**src/rtl/imem_load_pkg.sv**
```systemverilog
// Shared types and constants for the program-memory load controller.
package imem_load_pkg;

    typedef enum logic [1:0] {
        LOAD  = 2'd0,
        DRAIN = 2'd1,
        RUN   = 2'd2
    } state_t;

    localparam int WORD_SHIFT = 2;

endpackage

```
**src/rtl/imem_load_ctrl.sv**
```systemverilog
// Shares the fetch-stage program memory between the fetch path and a streaming
// loader; restarts the pipeline from address 0 once a load completes.
//
// state | meaning
// LOAD  | fetch held, loader words written to consecutive word addresses
// DRAIN | one cycle: PC reset and decode flush pulses
// RUN   | fetch owns the memory port; load_start requests a reload
module imem_load_ctrl
    import imem_load_pkg::*;
#(
    parameter int word_width    = 32,
    parameter int address_width = 32,
    parameter int no_words      = 64,
    parameter bit boot_load     = 1'b1
) (
    input  logic                               clk,
    input  logic                               reset,
    input  logic                               load_start,
    input  logic                               ld_valid,
    input  logic [word_width-1:0]              ld_data,
    input  logic                               ld_last,
    output logic                               ld_ready,
    input  logic [address_width-1:0]           fetch_addr,
    output logic [address_width-1:0]           mem_addr,
    output logic                               mem_we,
    output logic [word_width-1:0]              mem_wr_data,
    output logic                               fetch_hold,
    output logic                               pc_reset,
    output logic                               flushD,
    output logic                               busy,
    output logic [$clog2(no_words+1)-1:0]      load_count,
    output logic                               err_overflow
);

    localparam int CW = $clog2(no_words + 1);

    state_t          state, state_nxt;
    logic [CW-1:0]   count_q;
    logic            err_q;
    logic            hs;
    logic            at_limit;

    assign hs       = ld_valid & ld_ready;
    // The accepting handshake is the one that brings the count up to no_words.
    assign at_limit = (count_q == CW'(no_words - 1));

    always_ff @(posedge clk) begin
        if (reset) begin
            state   <= boot_load ? LOAD : RUN;
            count_q <= '0;
            err_q   <= 1'b0;
        end else begin
            state <= state_nxt;
            if (state == RUN && load_start) begin
                count_q <= '0;
                err_q   <= 1'b0;
            end else if (hs) begin
                if (count_q != CW'(no_words))
                    count_q <= count_q + 1'b1;
                if (at_limit && !ld_last)
                    err_q <= 1'b1;
            end
        end
    end

    always_comb begin
        state_nxt  = state;
        ld_ready   = 1'b0;
        fetch_hold = 1'b1;
        busy       = 1'b1;
        pc_reset   = 1'b0;
        flushD     = 1'b0;
        case (state)
            LOAD: begin
                ld_ready = 1'b1;
                if (hs && (ld_last || at_limit))
                    state_nxt = DRAIN;
            end
            DRAIN: begin
                pc_reset  = 1'b1;
                flushD    = 1'b1;
                state_nxt = RUN;
            end
            RUN: begin
                fetch_hold = 1'b0;
                busy       = 1'b0;
                if (load_start)
                    state_nxt = LOAD;
            end
            default: state_nxt = boot_load ? LOAD : RUN;
        endcase
    end

    always_comb begin
        mem_we      = hs;
        mem_wr_data = ld_data;
        mem_addr    = fetch_addr;
        if (state == LOAD)
            mem_addr = address_width'(count_q) << WORD_SHIFT;
    end

    assign load_count   = count_q;
    assign err_overflow = err_q;

endmodule

```
**config.mk**
```make
export PLATFORM = asap7
export DESIGN_NAME = imem_load_ctrl
export DESIGN_NICKNAME = d
export VERILOG_FILES = /design/src/rtl/imem_load_pkg.sv /design/src/rtl/imem_load_ctrl.sv
export SDC_FILE = /design/constraint.sdc
export NUM_CORES = 1
export LEC_CHECK = 0
export ABC_AREA = 1
export ABC_CLOCK_PERIOD_IN_PS = 330
export BUFFER_PORTS_ARGS = -buffer_cell BUFx2_ASAP7_75t_R
export CAP_MARGIN = 25
export CORE_ASPECT_RATIO = 1.75
export CORE_UTILIZATION = 36
export CORNER = WC
export CTS_BUF_LIST = BUFx16f_ASAP7_75t_R
export DETAILED_ROUTE_END_ITERATION = 6
export GPL_TIMING_DRIVEN = 0
export PLACE_DENSITY = 0.91
export REMOVE_ABC_BUFFERS = 1
export SETUP_SLACK_MARGIN = 15.0
export SYNTH_ARGS = -nofsm -noshare
export SYNTH_HDL_FRONTEND = slang
export SYNTH_SLANG_ARGS = --single-unit
export TNS_END_PERCENT = 10
```
**constraint.sdc**
```tcl
# times in ps, capacitances in fF
create_clock -name clk -period 330 [get_ports clk]
set_input_delay 0 -clock clk [delete_from_list [all_inputs] [get_ports clk]]
set_output_delay 0 -clock clk [all_outputs]
set_load 2 [all_outputs]
```
==> out/summary.txt, run 1 <==
Worst-case clock buffer depth - 2
Most frequent cells in the layout - 87 x BUFx2, 28 x AND2x2, 15 x NAND2x1
Fin crit share - 93.1%
Worst EP arrival - 307 ps
Max FO, Critical Path - 6
Adder-cell area share of the yosys netlist - 0%
Horiz. Die Dim - 7.05 um
Worst Hold Class - input port to output port
Worst r2r src - load_count[0]
TritonCTS buffer count - 3
Die ar. - 76.3 sq um
DRC marker count from the first detailed-route iteration - 6
Initial Util - 37.4%
Final GP Congestion - 0.489
IO buf count - 82
Most common cell after layout, fill and taps aside - BUFx2
Total wire length - 536 um
Crit. Startpoint - load_count[3]
Core ar. - 42.9 sq um
Outcome - complete, no violations
Via density per instance - 5.24
Slew headroom - 67.3%
Die Ht - 10.8 um
Critical path cell sequence - INVx1 -> AND3x1 -> AO21x1 -> BUFx2
Slowest stage delay, CP - 113 ps
WP data required - 330 ps
Cell family with most CP delay - flip-flops
Global-route wire length before repair - 776 um
# IOs - 147
Syn Area/Cell - 0.100 sq um
RSZ-0062 raised after global routing - yes
Clock Sinks - 10
Fill count - 235
XOR/XNOR share of the synthesized area - 2.00%
PD cells - 5590 mW/mm^2
Final Power - 0.125 mW
Slew Viols, Final - 0
Clock-pin slew on the worst setup and hold paths - 11 ps
Post-synthesis simple-gate area fraction - 36.9%
Post-layout min period - 307 ps
Routed via count - 1436
VDD IR max - 3280 uV
Yosys cell types - 23
Final hold violations - 0
P_leak - 340 nW
Crit path buffers/inverters - 2
Drt wl/cell - 1.96 um
Overflow left after global routing - 0
Total GRT Usage - 8.27%
CTS tree - done
Worst-Skew Late Latency - 48 ps
Worst-Margin Slew - 105 ps
Site row count - 32
Startpoint types - flop
Syn. warnings - 1
Vias in the first global route - 1437
Sequential share of the synthesized area - 18.2%
Synth Register Bits - 10
Slowest CP cell - DFFHQNx1
Clock root cell - BUFx16f
Cell count after synthesis - 160
Nets - 281
Maxcap violations - 0
Setup CP Type - flop to output port
Antenna cell count - 0
Drt pass-1 iters - 2
FMAX - 3260 MHz
DRT antenna net count - 0
DP Wirelength - 474 um
Final setup viols - 0
Largest family of logic cells by synthesized area - simple AND/OR/NAND/NOR gates
Residual DRC count - 0
Max H-tree Level - 1
Hold Crit Start - ld_data[14]
CP Capture Type - output port
Netlist Area Pre-Place - 16.1 sq um
Share of post-route cells with drive strength above 1 - 65.2%
Clock Skew - 1.14 ps
Pin count of the biggest net entering global routing - 33
Area delta synth->final - 39.8%
Final hold slack - 0.0570 ps
Post-synthesis compound-gate area fraction - 18.3%
[cell families after synthesis]
logic type / count (synthesis)
flip-flops: 10
XOR/XNOR: 2
buffers and inverters: 57
AO/OA/AOI/OAI: 27
AND/OR/NAND/NOR: 64
[stage by stage]
step | util [%] | cells | setup TNS [ps] | area, sq um | setup slack [ps]
2_1_floorplan | - | 117 | -558 | 12.8 | -17.8
3_3_place_gp | 48.0 | 263 | -2637 | 20.6 | -83.0
3_5_place_dp | 48.0 | 263 | -2684 | 20.6 | -83.6
4_1_cts | 51.6 | 272 | 0 | 22.2 | 9.84
5_1_grt | 52.3 | 274 | 0 | 22.4 | 13.1
6_report | 52.3 | 274 | 0 | 22.4 | 22.8
[metal layers]
layer | wire length (um) | global-route usage, % | vias to the layer above
M7 | 0 | 0 | -
M6 | 22 | 4.01 | 0
M5 | 53 | 4.23 | 22
M4 | 142 | 10.8 | 74
M3 | 177 | 12.4 | 115
M2 | 140 | 12.4 | 662
M1 | - | - | 563
[path summary, 6_finish.rpt]
check / to / slack (ps) / cells after the start
worst min-delay path: mem_wr_data[14] / 0.06 / 0
worst max-delay path: mem_addr[5] / 23 / 4
worst max register to register: state[0] / 25 / 4
worst min register to register: err_overflow / 79 / 1
[state kept, by name, summed over array words and instances (netlist names)]
register      cells
load_count        7
state             2
err_overflow      1
[cells in the mapped netlist, drive strengths merged]
cell | instances | area share (%)
BUF | 43 | 21
AND2 | 29 | 16
NAND2 | 16 | 9.1
INV | 14 | 4.1
AOI21 | 11 | 8.0
DFFHQN | 10 | 18
AND3 | 9 | 4.9
AO21 | 8 | 4.4
NOR2 | 8 | 4.7
OAI21 | 4 | 2.9
OA21 | 2 | 1.3
XOR2 | 2 | 2.0
AOI211 | 1 | 1.1
NAND3 | 1 | 1.0
NOR3 | 1 | 1.0
OA211 | 1 | 0.73
[worst reg2reg max path, stage delays in order (launching register included)]
cell and delay [ps]:
DFFHQNx1 104, NOR2x2 48, NAND2x1 50, NOR2x1 41
OA211x2 54
[area by class of cell]
class	count	area, sq um	area share [%]
Sequential cell	10	2.95	13.1
Tap cell	64	1.87	8.32
Inverter	14	0.744	3.31
Multi-Input combinational cell	93	9.20	41.0
Timing Repair Buffer	90	6.72	30.0
Clock buffer	3	0.962	4.29
[repair_timing]
| action | in CTS | in global routing |
|---|---|---|
| gates cloned | 0 | 0 |
| hold endpoints to repair | 1 | 0 |
| gates resized for setup | 5 | 4 |
| hold buffers | 1 | 0 |
| setup buffers | 5 | 2 |
| setup endpoints to repair | 40 | 41 |
| pin swaps | 0 | 3 |
[report_power, final]
part	total, mW	internal, mW	switching (mW)
combinational	0.0328	0.0170	0.0155
sequential	0.0308	0.0297	0.00108
clock	0.0618	0.0489	0.0128
No activity file was read; power rests on OpenSTA's default activity.
==> run 2: changes to the inputs <==
--- a/config.mk
+++ b/config.mk
@@ -16,7 +16,6 @@
 export DETAILED_ROUTE_END_ITERATION = 6
 export GPL_TIMING_DRIVEN = 0
 export PLACE_DENSITY = 0.91
-export REMOVE_ABC_BUFFERS = 1
 export SETUP_SLACK_MARGIN = 15.0
 export SYNTH_ARGS = -nofsm -noshare
 export SYNTH_HDL_FRONTEND = slang
==> run 2 against run 1 <==
Against the previous run: non-clock buffer count increased by 79; final cell count up 29%; total power grew 13%; largest cell class is now non-clock buffers; largest power group unchanged; die area unchanged; worst setup slack worse by 5.4 ps; utilization up 14 points; combinational power grew 49%; count of clock-buffer cells in the layout stayed put; via count rose by 23%.
==> out/summary.txt, run 2 (synthesized netlist as in run 1, its figures left out) <==
Pin count of the biggest net entering global routing - 11 (-67%)
DP Area - 26.3 sq um (+28%)
Hold Crit Start - ld_last
Via density per instance - 5.01 (-4.4%)
Site row count - 32 (unchanged)
Setup TNS - 0 ps (unchanged)
Startpoint types - flop
Worst r2r src - state[0]
Global-route wire length before repair - 857 um (+10%)
Slew Viols, Final - 0 (unchanged)
Final hold violations - 0 (unchanged)
Antenna cell count - 0 (unchanged)
Final GP Congestion - 0.519 (+6.1%)
Horiz. Die Dim - 7.05 um (unchanged)
TritonCTS buffer count - 3 (unchanged)
Outcome - complete, no violations
CP Capture Type - output port
Worst-Skew Late Latency - 48 ps (about the same)
Max H-tree Level - 1 (unchanged)
Clock Sinks - 10 (unchanged)
Core Util, Final - 66.1% (+14 points)
P_leak - 434 nW (+27%)
Worst Hold Class - input port to flop
Crit. Startpoint - state[0]
Vias in the first global route - 1811 (+26%)
Initial Util - 37.4% (unchanged)
DRT antenna net count - 0 (unchanged)
CTS tree - done
FMAX - 3200 MHz (-1.7%)
Clock root cell - BUFx16f
Clock Skew - 1.49 ps (+0.350 ps)
Max FO, Critical Path - 8 (+2)
Area delta synth->final - 76.8%
Die ar. - 76.3 sq um (unchanged)
Most common cell after layout, fill and taps aside - BUFx2
Post-Layout Cell Count - 353 (+29%)
Total GRT Usage - 8.55% (+0.28 points)
Share of post-route cells with drive strength above 1 - 73.7% (+8.5 points)
Worst-case clock buffer depth - 2 (unchanged)
Final Power - 0.142 mW (+13%)
Fin crit share - 94.7% (+1.6 points)
Residual DRC count - 0 (unchanged)
Clock-pin slew on the worst setup and hold paths - 11 ps (about the same)
Core ar. - 42.9 sq um (unchanged)
DRC marker count from the first detailed-route iteration - 19 (+13)
Final setup viols - 0 (unchanged)
# IOs - 147 (unchanged)
Drt wl/cell - 1.58 um (-19%)
Routed via count - 1769 (+23%)
Maxcap violations - 0 (unchanged)
Setup CP Type - flop to output port
Overflow left after global routing - 0 (unchanged)
Die Ht - 10.8 um (unchanged)
Placed Cells - 338 (+29%)
PD cells - 4990 mW/mm^2 (-11%)
Mapped Nets - 229
RSZ-0062 raised after global routing - yes
Largest register FFs - 7 (unchanged)
WP data required - 330 ps (about the same)
VDD IR max - 2740 uV (-17%)
Most frequent cells in the layout - 160 x BUFx2, 28 x AND2x2, 14 x NAND2x1
Nets - 360 (+28%)
Slew headroom - 66.0% (-1.3 points)
DP Wirelength - 480 um (+1.3%)
IO buf count - 114 (+39%)
Worst EP arrival - 313 ps (+5 ps)
Total wire length - 558 um (+4.1%)
Drt pass-1 iters - 2 (unchanged)
Worst-Margin Slew - 109 ps (+4.16 ps)
Post-layout min period - 313 ps (+5.37 ps)
Fin area - 28.4 sq um (+27%)
[run 2: cell types whose count changed in the layout (fill, tap and decap cells not counted), moves of 2 or more]
| cell | before | now |
|---|---|---|
| DFFHQNx2 | 2 | 0 |
| BUFx6f | 2 | 4 |
| DFFHQNx1 | 8 | 10 |
| BUFx2 | 87 | 160 |
| BUFx3 | 1 | 5 |
[run 2: repair_timing]
action | CTS | global route
pin swaps | 1 | 0
setup buffers | 4 | 4
gates resized for setup | 6 | 3
hold endpoints to repair | 1 | 0
setup endpoints to repair | 38 | 38
gates cloned | 2 | 1
hold buffers | 1 | 0
[run 2: worst paths after layout]
kind | endpoint | slack [ps] | cells past startpoint
worst max-delay path | mem_addr[9] | 17 | 6
worst min-delay path | err_overflow | 3 | 4
worst max register to register | load_count[1] | 18 | 6
worst min register to register | err_overflow | 80 | 1
[run 2: cell type report]
type	count	area, sq um
Buffer	43	3.40
Clock buffer	3	0.962
Fill cell	227	14.5
Inverter	14	0.714
Multi-Input combinational cell	93	9.24
Sequential cell	10	2.92
Tap cell	64	1.87
Timing Repair Buffer	126	9.29
[run 2: per-stage QoR]
| step | hold WS, ps | setup slack (ps) |
|---|---|---|
| 6_report | 2.55 | 17.5 |
| 5_1_grt | 7.15 | 7.15 |
| 4_1_cts | 3.62 | 9.25 |
| 3_5_place_dp | 43.5 | -10.1 |
| 3_3_place_gp | 43.1 | -5.91 |
| 2_1_floorplan | 14.0 | 15.3 |
[run 2: critical path, stage by stage, from the launching register on]
cell,delay (ps)
DFFHQNx1,76
BUFx6f,35
AND2x4,35
INVx4,19
BUFx2,37
AND2x2,31
BUFx2,30
[run 2: per-layer routing]
layer	global-route usage (%)	up-vias	wire length [um]
M7	0	-	0
M6	0	0	0
M5	4.02	0	38
M4	5.05	56	89
M3	17.1	158	262
M2	15.7	834	168
M1	-	721	-
[run 2: where the power goes]
group | internal (mW) | switching (mW) | leakage (nW)
registers | 0.0296 | 0.000999 | 25.7
logic | 0.0265 | 0.0219 | 387
clock network | 0.0489 | 0.0132 | 21.2
